`config.mk`:
```
export PLATFORM = asap7
export DESIGN_NAME = lms_fir_err_stage
export DESIGN_NICKNAME = d
export VERILOG_FILES = /design/src/rtl/lms_fir_err_stage.sv
export SDC_FILE = /design/constraint.sdc
export NUM_CORES = 1
export LEC_CHECK = 0
export BUFFER_PORTS_ARGS = -buffer_cell BUFx4_ASAP7_75t_R
export CAP_MARGIN = 20
export CORE_ASPECT_RATIO = 1.4
export CORE_MARGIN = 0.5
export CORE_UTILIZATION = 60
export CORNER = WC
export DETAILED_ROUTE_END_ITERATION = 8
export PLACE_DENSITY = 0.82
export SLEW_MARGIN = 10
export SYNTH_ARGS = -nofsm -noshare
export SYNTH_HDL_FRONTEND = slang
export SYNTH_SLANG_ARGS = --single-unit
```
`constraint.sdc`:
```
# times in ps, capacitances in fF
create_clock -name clk -period 2070 [get_ports clk]
set_input_delay 414 -clock clk [delete_from_list [all_inputs] [get_ports clk]]
set_output_delay 414 -clock clk [all_outputs]
set_load 2 [all_outputs]
```
`src/rtl/lms_fir_err_stage.sv`:
```
// lms_fir_err_stage: forward path of a 4-tap LMS adaptive FIR.
// Accepts one (x_in, d_in) sample per handshake and shifts x_in into the tap
// delay line. It then runs a sequential multiply-accumulate over the four
// taps, one tap per cycle, and produces y = acc >>> Y_SHIFT and errr = d - y.
// A one-cycle err_valid pulse marks the point where xd0..xd3, y_out and errr
// are coherent.
//
// Ports:
//   clk, rst          clock, asynchronous active-high reset
//   in_valid/in_ready sample handshake; in_ready is high only while idle
//   x_in, d_in        signed 8-bit input sample and desired sample
//   hn0..hn3          signed 8-bit weights; snapshotted on accept
//   xd0..xd3          signed 8-bit delay line, xd0 newest
//   y_out             signed 18-bit filter output
//   errr              signed 10-bit error
//   err_valid         one-cycle result strobe
//
// Build option: define LMS_ERR_SAT_EN to saturate the error to [-512, 511].
// Without it, the error wraps to its low 10 bits.
module lms_fir_err_stage #(
  parameter int unsigned Y_SHIFT = 4
) (
  input  logic        clk,
  input  logic        rst,
  input  logic        in_valid,
  output logic        in_ready,
  input  logic [7:0]  x_in,
  input  logic [7:0]  d_in,
  input  logic [7:0]  hn0,
  input  logic [7:0]  hn1,
  input  logic [7:0]  hn2,
  input  logic [7:0]  hn3,
  output logic [7:0]  xd0,
  output logic [7:0]  xd1,
  output logic [7:0]  xd2,
  output logic [7:0]  xd3,
  output logic [17:0] y_out,
  output logic [9:0]  errr,
  output logic        err_valid
);

  localparam int unsigned XW = 8;
  localparam int unsigned PW = 16;
  localparam int unsigned AW = 18;
  localparam int unsigned EW = 10;

  localparam logic [1:0] IDLE = 2'd0;
  localparam logic [1:0] MAC  = 2'd1;
  localparam logic [1:0] ERR  = 2'd2;

  logic [1:0]            state, state_nxt;
  logic                  accept, mac_step, err_step;
  logic [1:0]            idx;
  logic signed [AW-1:0]  acc;
  logic signed [XW-1:0]  d_lat;
  logic signed [XW-1:0]  h_snap [4];
  logic signed [XW-1:0]  tap_h, tap_x;
  logic signed [PW-1:0]  prod;
  logic signed [AW-1:0]  y_c;
  logic signed [EW-1:0]  e_red;

  // State register
  always_ff @(posedge clk or posedge rst) begin
    if (rst) state <= IDLE;
    else     state <= state_nxt;
  end

  // Next-state and per-state strobes
  always_comb begin
    state_nxt = state;
    accept    = 1'b0;
    mac_step  = 1'b0;
    err_step  = 1'b0;
    case (state)
      IDLE: begin
        if (in_valid) begin
          accept    = 1'b1;
          state_nxt = MAC;
        end
      end
      MAC: begin
        mac_step = 1'b1;
        if (idx == 2'd3) state_nxt = ERR;
      end
      ERR: begin
        err_step  = 1'b1;
        state_nxt = IDLE;
      end
      default: state_nxt = IDLE;
    endcase
  end

  // Tap select for the current MAC step (post-shift delay line)
  always_comb begin
    tap_h = h_snap[idx];
    case (idx)
      2'd0:    tap_x = $signed(xd0);
      2'd1:    tap_x = $signed(xd1);
      2'd2:    tap_x = $signed(xd2);
      default: tap_x = $signed(xd3);
    endcase
  end

  assign prod = tap_h * tap_x;
  assign y_c  = acc >>> Y_SHIFT;

  // Error reduction to 10 bits
`ifdef LMS_ERR_SAT_EN
  logic signed [AW:0] e_full;
  assign e_full = {{(AW + 1 - XW){d_lat[XW-1]}}, d_lat} - {y_c[AW-1], y_c};
  always_comb begin
    if (e_full > 19'sd511)       e_red = 10'sd511;
    else if (e_full < -19'sd512) e_red = -10'sd512;
    else                         e_red = e_full[EW-1:0];
  end
`else
  // Low 10 bits of d - y only depend on the low 10 bits of each operand
  assign e_red = {{(EW - XW){d_lat[XW-1]}}, d_lat} - y_c[EW-1:0];
`endif

  // Datapath registers
  always_ff @(posedge clk or posedge rst) begin
    if (rst) begin
      xd0       <= '0;
      xd1       <= '0;
      xd2       <= '0;
      xd3       <= '0;
      d_lat     <= '0;
      for (int i = 0; i < 4; i++) h_snap[i] <= '0;
      acc       <= '0;
      idx       <= '0;
      y_out     <= '0;
      errr      <= '0;
      err_valid <= 1'b0;
      in_ready  <= 1'b1;
    end else begin
      err_valid <= err_step;
      in_ready  <= (state_nxt == IDLE);
      if (accept) begin
        xd3       <= xd2;
        xd2       <= xd1;
        xd1       <= xd0;
        xd0       <= x_in;
        d_lat     <= $signed(d_in);
        h_snap[0] <= $signed(hn0);
        h_snap[1] <= $signed(hn1);
        h_snap[2] <= $signed(hn2);
        h_snap[3] <= $signed(hn3);
        acc       <= '0;
        idx       <= '0;
      end
      if (mac_step) begin
        acc <= acc + {{(AW - PW){prod[PW-1]}}, prod};
        idx <= idx + 2'd1;
      end
      if (err_step) begin
        y_out <= y_c;
        errr  <= e_red;
      end
    end
  end

endmodule

```
### Word-level counts from Yosys, hierarchy flattened

Index checks and enable logic that the tools add are counted.

| word-level totals | value |
|---|---|
| output and inout port bits | 62 |
| register bits after elaboration | 120 |
| word-level logic and storage cells | 46 |
| input port bits | 51 |

| operators by class | value |
|---|---|
| bitwise logic cells | 1 |
| equality and inequality tests | 5 |
| add/subtract/negate cells | 3 |
| multipliers | 1 |
| reduce and logical (&&, ||, !) cells | 4 |
| order comparisons | 1 |
| multiplexer cells | 15 |

Operator list:

| cell | count |
|---|---|
| $mux 18 | 2 |
| $pmux 8 s3 | 1 |
| $add 18x18->18 | 1 |
| $bmux 8 s2 | 1 |
| $mul 8x8->16 | 1 |
| $mux 8 | 2 |
| $sub 10x10->10 | 1 |
| $mux 2 | 4 |
| $eq 2x2->1 const B | 3 |
| $logic_not 2->1 | 3 |
| $eq 2x1->1 const B | 2 |
| $mux 1 | 4 |
| $pmux 2 s2 | 1 |
| $ge 3x3->1 const B | 1 |
| $not 2->3 | 1 |
| $add 2x1->2 const B | 1 |
| $reduce_bool 2->1 | 1 |

### Logic depth before layout (Yosys ltp)

Gate-level depths: netlist (run 1).

| depth | value |
|---|---|
| word-level depth | 7 |
| gate-level depth with buffers | 31 |
| depth with buffers taken out | 27 |

### Worst setup path before layout (run 1)

OpenSTA, ideal clock, no wires.

| timing path | value |
|---|---|
| path kind | register -> register |
| from | register idx[1] |
| to | register acc[16] |
| setup time | 13.8 ps |
| data required time | 2056.2 ps |
| stages on the path, launching flop included | 28 |
| arrival time | 1631.8 ps |
| path slack | 424.4 ps |
| clock period less this slack | 1645.6 ps |
| buffers on the path | 5 |
| cell sequence | DFFASRHQNx1 -> BUFx3 -> BUFx3 -> BUFx2 -> NAND2x1 -> OA211x2 -> AO21x1 -> BUFx2 -> NAND2x1 -> INVx1 -> FAx1 -> FAx1 -> FAx1 -> INVx1 -> FAx1 -> BUFx2 -> OAI22x1 -> AO32x1 -> AO31x2 -> XNOR2x2 -> XNOR2x2 -> OR2x2 -> AO21x1 -> OA211x2 -> AO21x1 -> OR3x1 -> OA211x2 -> OR4x1 |

| on the way | value |
|---|---|
| cells in the longest elaborated chain, start to end | 7 |
| elaborated cells between the ends (all ways) | 11 |

RTL lines:

| what | line | source |
|---|---|---|
| from (decl) | 53 | `logic [1:0] idx;` |
| from (signal assigned) | 154 | `idx <= idx + 2'd1;` |
| $not 2->3 (not written as such) | 95 | `tap_h = h_snap[idx];` |
| $bmux 8 s2 | 95 |  |
| $mux 8 (not written as such) (2 in series) | 95 |  |
| $mul 8x8->16 * | 104 | `assign prod = tap_h * tap_x;` |
| $add 18x18->18 * | 153 | `acc <= acc + {{(AW - PW){prod[PW-1]}}, prod};` |
| $mux 18 * | 152 | `if (mac_step) begin` |
| to (signal assigned) | 153 |  |
| to (decl) | 54 | `logic signed [AW-1:0] acc;` |

Mark *: on every way between the ends. The rest lies on a longest branch, timed or not. The select of a mux whose other input is x is not followed.
A chain may end at the register's enable or synchronous reset.

### Worst setup path after layout (run 1)

| timing path | value |
|---|---|
| from | register idx[0] |
| to | register acc[16] |

The elaborated chain is that of the path after synthesis.

==> results of run 1 <==
-- layer usage --
metal | track usage, % | vias to the layer above | routed length (um) | share of wire [%]
M4 | 2.68 | 89 | 174 | 7.6
M6 | 0 | 0 | 0 | 0
M1 | - | 3296 | - | -
M2 | 24.6 | 4980 | 733 | 32
M5 | 3.11 | 0 | 62 | 2.7
M3 | 27.0 | 488 | 1330 | 58
M7 | 0 | - | 0 | 0
-- logic make-up after synthesis --
group | share of synthesized area (%)
simple gates | 18.4
buf+inv | 9.32
compound gates | 17.9
flops | 34.6
fa+ha+maj | 11.6
xor+xnor | 8.11
other cells | 0.0333
-- metrics by stage --
step,instances,setup slack (ps),utilization (%),hold slack (ps),cell area [um^2]
2_1_floorplan,1117,424,-,80.4,137
3_3_place_gp,1300,405,68.8,83.6,148
3_5_place_dp,1300,380,68.8,84.2,148
4_1_cts,1331,372,71.3,84.1,153
5_1_grt,1331,300,71.3,89.0,153
6_report,1331,372,71.3,86.1,153
-- state kept, by name, indices dropped and copies added, names as in the netlist --
name	flops
acc	18
d_lat	8
err_valid	1
errr	10
h_snap	32
idx	2
in_ready	1
state	2
xd0	8
xd1	8
xd2	8
xd3	8
y_out	14
-- synth_stat cells, types with 2 or more instances --
cell           n  share of area [%]
AO221x1        3               0.33
OR3x1         25                1.7
NOR2x1        24                1.6
XNOR2x2       37                4.5
OA211x2       23                2.0
INVx2          2              0.089
OAI21x1       20                1.8
AO21x1        46                3.1
OAI22x1        4               0.44
OR2x2         39                2.6
DFFASRHQNx1  120                 35
XOR2x2        24                2.9
AO32x1         5               0.44
INVx1        165                5.5
OA22x2         3               0.33
MAJx2         34                3.4
NAND2x1       90                6.0
AOI21x1        5               0.44
AND3x1        24                1.6
OA221x2        2               0.36
OR4x1          5               0.39
BUFx3          2               0.13
FAx1          53                8.2
OA21x2       101                7.8
BUFx2         63                3.5
AOI22x1        2               0.22
XNOR2x1        4               0.53
AND2x2        61                4.1
-- worst max-delay path: stages (launching register included) --
cell	delay, ps
DFFASRHQNx1	80
BUFx2	79
INVx1	98
OA211x2	94
AO21x1	87
NAND2x1	64
INVx1	45
FAx1	59
BUFx2	60
FAx1	108
FAx1	83
INVx1	29
FAx1	206
AOI22x1	50
AO32x1	48
AO31x2	41
XNOR2x2	61
XNOR2x2	43
OR2x2	36
AO21x1	34
OA211x2	55
AO21x1	40
OR3x1	53
OA211x2	61
OR4x1	58
-- area by class of cell --
| type | count | area (um^2) |
|---|---|---|
| inverters | 167 | 7.38 |
| clock buffers | 20 | 3.95 |
| tie cells | 120 | 5.25 |
| flip-flops and latches | 120 | 45.5 |
| fillers | 1071 | 61.5 |
| well taps | 128 | 3.73 |
| repair buffers | 121 | 12.2 |
| multi-input cells | 644 | 73.6 |
| clock inverters | 11 | 1.47 |
-- worst min-delay path by stage --
stage	from	to	slack, ps	cells past startpoint
finish	acc[4]$_DFFE_PP0P_	acc[4]$_DFFE_PP0P_	86	1
global route	acc[4]$_DFFE_PP0P_	acc[4]$_DFFE_PP0P_	89	1
CTS	acc[4]$_DFFE_PP0P_	acc[4]$_DFFE_PP0P_	84	1
detailed placement	acc[4]$_DFFE_PP0P_	acc[4]$_DFFE_PP0P_	84	1
global placement	acc[4]$_DFFE_PP0P_	acc[4]$_DFFE_PP0P_	84	1
floorplan	acc[2]$_DFFE_PP0P_	acc[2]$_DFFE_PP0P_	80	1
==> qor.txt, run 1 <==
CTS Buffer Depth -> 2
Vias in the first global route -> 8,442
Crit path kind -> flop to flop
Mapped Area -> 131 um^2
TritonRoute pass-1 iters -> 4
Core area -> 215 um^2
H-tree levels -> 4
Antenna cells -> 0
# rows -> 64
Status -> completed
CP startpoint -> idx[0]$_DFFE_PP0P_
CTS root buf -> BUFx4
Reg2reg start -> idx[0]$_DFFE_PP0P_
Final Net Count -> 1,295
Clock Latency Late Sink -> 127 ps
Die X -> 13.5 um
Post CTS Setup Buffer Count -> 0
Die H -> 18.5 um
Worst R2R Setup Slack -> 372 ps
# port buffers -> 112
Num CTS Buffers -> 17
DRC -> 0
Max transition margin -> 13.8%
RSZ-0062 raised after global routing -> false
TritonCTS Sinks -> 120
First-pass GRT wire length -> 3.84 mm
Setup crit end kind -> flop
Syn-to-layout area delta -> 16.5%
Final setup vio count -> 0
Worst Setup EP -> acc[16]$_DFFE_PP0P_
Hold_buf cts -> 0
Minimum clock period -> 1698 ps
Area of the die -> 250 um^2
GRT Resource Usage Total -> 11.8%
Max Cap Viol -> 0
Final worst-path cycle share -> 82.0%
Initial drt markers -> 261
GRT Residual Overflow -> 0
Primary FF master, synth -> DFFASRHQNx1
Hold crit path type -> flop to flop
Ys Warns -> 1
Final Skew -> 10.2 ps
R2R depth -> 24
Critical Path RT -> 2181 ps
Post-Route WL -> 2.30 mm
Synthesized area per cell -> 0.132 um^2
Library cells used by synthesis -> 40
WP data arrival -> 1809 ps
Slew Limit Fails -> 0
Initial Util -> 61.2%
CTS tree -> built
Share of layout cells above drive strength 1 -> 40.1%
Vias/cell -> 6.65
Ports -> 113
Sequential fraction of the synthesis area -> 34.6%
Max frequency -> 589 MHz
Worst slew pin tran -> 276 ps
Pin count of the biggest net entering global routing -> 77
Final ANT Viol Nets -> 0
Setup TNS -> 0 ps
Clock transition time at the flip-flop clock pins of the worst setup and hold paths -> 24 ps
Crit Reg-Reg Endpoint -> acc[16]$_DFFE_PP0P_
Yosys reg bits -> 120
Cells after Synth -> 998
Resized cells post-CTS -> 0
Crit path max fanout -> 23
Most common cell after layout, fill and taps aside -> INVx1
Drt wl/cell -> 1.73 um
Ys async rst share -> 100%
RePlAce Congestion -> 0.594
Most frequent cells in the layout -> 164 x INVx1, 120 x DFFASRHQNx1, 120 x TIEHIx1
Hold Violations, Final -> 0
Routed vias -> 8,853
Worst setup SP type -> flop
Hpwl dp -> 1.78 mm
Power of run 1 is left out: the tool's default activity adds up to more than one toggle a clock period on the data nets, which glitch-free logic cannot reach.
==> inputs of run 2 (changes only) <==
Settings changed: CORE_UTILIZATION 60 to 54, PLACE_DENSITY 0.82 to 0.78.
Clock period 2070 ps to 1450 ps, I/O delays scaled along.
==> run 2 against run 1 <==
Net effect:
- maximum frequency grew 18%
- via count grew 2.7%
- first-iteration DRC count shrank 15%
- final cell count grew 5.7%
- register-to-register slack lost 360 ps
- worst setup slack lost 360 ps
- routed wire length grew 2.6%
==> qor.txt, run 2 (synthesis gave the netlist of run 1 again) <==
Design Area, Final -> 160 um^2 (+4.6%)
Status -> completed
Antenna cells -> 0 (unchanged)
Max FFs per register -> 32 (unchanged)
Final worst-path cycle share -> 98.9% (+17 points)
Die H -> 19.5 um (+5.1%)
Clock transition time at the flip-flop clock pins of the worst setup and hold paths -> 22 ps (-2 ps)
CTS Buffer Depth -> 2 (unchanged)
Vias in the first global route -> 8,596 (+1.8%)
Core area -> 241 um^2 (+12%)
Crit path max fanout -> 8 (-65%)
CP peak stage delay -> 101 ps (-105 ps)
Area of the die -> 276 um^2 (+10%)
TritonCTS Sinks -> 120 (unchanged)
First-pass GRT wire length -> 3.88 mm (+1.3%)
GRT Resource Usage Total -> 10.8% (-1.0 points)
Hold_buf cts -> 0 (unchanged)
TritonRoute pass-1 iters -> 4 (unchanged)
Critical-path top delay cell -> DFFASRHQNx1
Slew Limit Fails -> 0 (unchanged)
Final WS setup -> 16.1 ps (-355 ps)
Crit path kind -> flop to flop
Hold crit path type -> flop to flop
Final setup vio count -> 0 (unchanged)
Post-Route WL -> 2.36 mm (+2.6%)
Top Family by Delay on Critical Path -> adder cells
Setup crit end kind -> flop
Setup TNS -> 0 ps (unchanged)
Hold Violations, Final -> 0 (unchanged)
Core Util, Final -> 66.5% (-4.9 points)
H-tree levels -> 4 (unchanged)
GRT Residual Overflow -> 0 (unchanged)
# port buffers -> 112 (unchanged)
Max Cap Viol -> 0 (unchanged)
Die X -> 14.2 um (+5.0%)
Ports -> 113 (unchanged)
Buf+Inv Stages, Crit Path -> 6 (+1)
Most common cell after layout, fill and taps aside -> INVx1
Max transition margin -> 22.7% (+8.9 points)
Final ANT Viol Nets -> 0 (unchanged)
Final Skew -> 8.23 ps (-1.92 ps)
RSZ-0062 raised after global routing -> true
Most frequent cells in the layout -> 162 x INVx1, 120 x DFFASRHQNx1, 120 x TIEHIx1
# rows -> 68 (+6.3%)
Drt wl/cell -> 1.68 um (-3.0%)
Final Net Count -> 1,362 (+5.2%)
Share of layout cells above drive strength 1 -> 44.3% (+4.1 points)
Vias/cell -> 6.46 (-2.8%)
Num CTS Buffers -> 17 (unchanged)
Syn-to-layout area delta -> 21.9%
WP data arrival -> 1548 ps (-261 ps)
Clock Latency Late Sink -> 126 ps (about the same)
Initial Util -> 54.5% (-6.7 points)
Minimum clock period -> 1434 ps (-265 ps)
Pre-CTS WS -> -42.5 ps (-423 ps)
Pin count of the biggest net entering global routing -> 77 (unchanged)
CP startpoint -> idx[1]$_DFFE_PP0P_
Routed vias -> 9,095 (+2.7%)
Worst R2R Setup Slack -> 16 ps (-355 ps)
Hpwl dp -> 1.84 mm (+3.1%)
Worst slew pin tran -> 247 ps (-28.4 ps)
Initial drt markers -> 223 (-15%)
Reg2reg start -> idx[1]$_DFFE_PP0P_
Hold wc startpoint -> acc[4]$_DFFE_PP0P_
Area post-placement -> 150 um^2 (+1.8%)
Largest Register -> h_snap
Critical Path RT -> 1564 ps (-616 ps)
Biggest regs -> h_snap x32, acc x18, y_out x14
Worst setup SP type -> flop
Max frequency -> 697 MHz (+18%)
DRC -> 0 (unchanged)
CTS tree -> built
CTS root buf -> BUFx4
RePlAce Congestion -> 0.585 (-1.5%)
## run 2: cell count changes in the layout (fill, tap and decap cells not counted), sizes merged
cell,change
BUF,+69
INV,-1
## run 2: repair_timing
item                       4_1_cts  5_1_grt
gates cloned                     0        1
setup buffers                   11       27
setup endpoints to repair        4        4
gates resized for setup          1       29
pin swaps                        7       30
## run 2: path summary, 6_finish.rpt
path	end	depth (start not counted)
worst max-delay path	acc[16]$_DFFE_PP0P_	29
worst min-delay path	acc[4]$_DFFE_PP0P_	1
worst max register to register	acc[16]$_DFFE_PP0P_	29
worst min register to register	acc[4]$_DFFE_PP0P_	1
max in group asynchronous	xd1[5]$_DFFE_PP0P_	3
min in group asynchronous	h_snap[29]$_DFFE_PP0P_	2
## run 2: worst register-to-register path, delay by kind of cell (launching register included)
family	cells	stage delay, ps
buffers and inverters	6	192
xor gates and xnor gates	3	167
adders and majority gates	8	404
AOI/OAI and AO/OA	6	305
DFF	1	101
and+or+nand+nor	6	255
## run 2: area by class of cell
| type | instances | area (um^2) |
|---|---|---|
| clock buffers | 22 | 4.23 |
| clock inverters | 10 | 1.40 |
| fillers | 1250 | 80.8 |
| inverters | 167 | 7.42 |
| multi-input cells | 644 | 74.1 |
| flip-flops and latches | 120 | 45.5 |
| well taps | 136 | 3.97 |
| tie cells | 120 | 5.25 |
| repair buffers | 188 | 18.3 |
## run 2: metrics by stage
| step | hold WS, ps | std cells |
|---|---|---|
| 2_1_floorplan | 80.4 | 1117 |
| 3_3_place_gp | 83.6 | 1336 |
| 3_5_place_dp | 85.2 | 1336 |
| 4_1_cts | 85.1 | 1379 |
| 5_1_grt | 88.8 | 1407 |
| 6_report | 85.0 | 1407 |
## run 2: routing by layer
| metal | vias to the layer above | track usage (%) | routed length [um] |
|---|---|---|---|
| M7 | - | 0 | 0 |
| M6 | 0 | 0 | 0 |
| M5 | 0 | 2.85 | 57 |
| M4 | 81 | 2.56 | 160 |
| M3 | 470 | 24.5 | 1390 |
| M2 | 5110 | 22.6 | 754 |
| M1 | 3434 | - | - |
Power of run 2 is left out for the same reason.
==> inputs of run 3 (changes only) <==
Settings changed: RECOVER_POWER from default to 100.
==> run 3 against run 2 <==
Net effect:
- the flow now finishes with violations (max-capacitance violations, max-slew violations)
- hold slack worse by 0.14 ps
- worst setup slack hardly changed
- clock skew hardly changed
- largest cell class unchanged
- highest routed layer unchanged
==> qor.txt, run 3 (synthesis gave the netlist of run 1 again) <==
Status -> finished, violations left
Violated checks -> max-capacitance violations, max-slew violations
Worst setup SP type -> flop
Initial drt markers -> 223 (unchanged)
Max transition margin -> -170% (-190 points)
Setup TNS -> 0 ps (unchanged)
Vias/cell -> 6.47 (about the same)
Drt wl/cell -> 1.68 um (about the same)
Final ANT Viol Nets -> 0 (unchanged)
Buf+Inv Stages, Crit Path -> 6 (unchanged)
Critical-path top delay cell -> DFFASRHQNx1
Num CTS Buffers -> 17 (unchanged)
Vias in the first global route -> 8,596 (unchanged)
Clock transition time at the flip-flop clock pins of the worst setup and hold paths -> 22 ps (about the same)
Share of layout cells above drive strength 1 -> 44.2% (-0.079 points)
RePlAce Congestion -> 0.585 (unchanged)
Ports -> 113 (unchanged)
WP data arrival -> 1548 ps (about the same)
Clock Latency Late Sink -> 126 ps (about the same)
Syn-to-layout area delta -> 21.7% (about the same)
H-tree levels -> 4 (unchanged)
Antenna cells -> 0 (unchanged)
Pre-CTS WS -> -42.5 ps (unchanged)
Core Util, Final -> 66.4% (about the same)
Post-Route WL -> 2.36 mm (about the same)
Max Cap Viol -> 1 (+1)
Final worst-path cycle share -> 98.9% (about the same)
Final WS setup -> 16.1 ps (-0.000700 ps)
Setup crit end kind -> flop
Max FFs per register -> 32 (unchanged)
Most frequent cells in the layout -> 163 x INVx1, 120 x DFFASRHQNx1, 120 x TIEHIx1
CTS root buf -> BUFx4
RSZ-0062 raised after global routing -> true
Crit path kind -> flop to flop
TritonRoute pass-1 iters -> 4 (unchanged)
Pin count of the biggest net entering global routing -> 77 (unchanged)
Area of the die -> 276 um^2 (unchanged)
Final Net Count -> 1,362 (unchanged)
GRT Residual Overflow -> 0 (unchanged)
GRT Resource Usage Total -> 10.8% (unchanged)
Final Skew -> 8.24 ps (+0.000710 ps)
Die X -> 14.2 um (unchanged)
Slew Limit Fails -> 215 (+215)
Hold crit path type -> flop to flop
Worst slew pin tran -> 866 ps (+618 ps)
Hpwl dp -> 1.84 mm (unchanged)
Initial Util -> 54.5% (unchanged)
Max frequency -> 697 MHz (unchanged)
Routed vias -> 9,100 (+0.055%)
Largest Register -> h_snap
Top Family by Delay on Critical Path -> adder cells
Hold Violations, Final -> 0 (unchanged)
Minimum clock period -> 1434 ps (+0.000700 ps)
FF+latch area -> 45.5 um^2 (unchanged)
Biggest regs -> h_snap x32, acc x18, y_out x14
Most common cell after layout, fill and taps aside -> INVx1
Final setup vio count -> 0 (unchanged)
WHS -> 84.8 ps (-0.143 ps)
Core area -> 241 um^2 (unchanged)
# port buffers -> 112 (unchanged)
CTS Buffer Depth -> 2 (unchanged)
CP peak stage delay -> 101 ps (about the same)
# rows -> 68 (unchanged)
Area of the multi-input gates -> 74.1 um^2 (unchanged)
First-pass GRT wire length -> 3.88 mm (unchanged)
Filler instances -> 1,253 (+0.24%)
CTS tree -> built
Die H -> 19.5 um (unchanged)
TritonCTS Sinks -> 120 (unchanged)
Crit path max fanout -> 8 (unchanged)
Critical Path RT -> 1564 ps (about the same)
DRC -> 0 (unchanged)
-- run 3: cell count changes in the layout (fill, tap and decap cells not counted) --
cell | before | now
INVx1 | 162 | 163
INVx4 | 5 | 4
BUFx5 | 2 | 0
BUFx2 | 45 | 48
BUFx3 | 20 | 19
-- run 3: metrics by stage --
step           instances  instance area [um^2]
2_1_floorplan       1117                   137
3_3_place_gp        1336                   150
3_5_place_dp        1336                   150
4_1_cts             1379                   157
5_1_grt             1407                   160
6_report            1407                   160
-- run 3: path summary, 6_finish.rpt --
path	startpoint	end	slack [ps]	depth (start not counted)
min in group asynchronous	rst	h_snap[29]$_DFFE_PP0P_	425	2
max in group asynchronous	rst	in_ready$_DFF_PP1_	616	3
setup / recovery	idx[1]$_DFFE_PP0P_	acc[16]$_DFFE_PP0P_	16	29
hold reg to reg	acc[4]$_DFFE_PP0P_	acc[4]$_DFFE_PP0P_	85	1
setup reg to reg	idx[1]$_DFFE_PP0P_	acc[16]$_DFFE_PP0P_	16	29
hold / removal	acc[4]$_DFFE_PP0P_	acc[4]$_DFFE_PP0P_	85	1
-- run 3: repair_timing --
action                                  4_1_cts  5_1_grt
resized for setup                             1       29
setup buffers                                11       27
hold buffers                                  0        0
pin swaps                                     7       30
endpoints found under the setup margin        4        4
cloned                                        0        1
-- run 3: cell type report --
class / count / area share [%]
Multi-Input combinational cell: 644 / 46.3
Sequential cell: 120 / 28.4
Timing Repair Buffer: 188 / 11.4
Inverter: 167 / 4.61
Tie cell: 120 / 3.28
Clock buffer: 22 / 2.64
Tap cell: 136 / 2.48
Clock inverter: 10 / 0.875
-- run 3: routing by layer --
| layer | wire length (um) | track usage [%] | vias up | share of wire [%] |
|---|---|---|---|---|
| M1 | - | - | 3434 | - |
| M2 | 754 | 22.6 | 5110 | 32 |
| M3 | 1390 | 24.5 | 475 | 59 |
| M4 | 161 | 2.56 | 81 | 6.8 |
| M5 | 57 | 2.85 | 0 | 2.4 |
| M6 | 0 | 0 | 0 | 0 |
| M7 | 0 | 0 | - | 0 |
Power of run 3 is left out for the same reason.
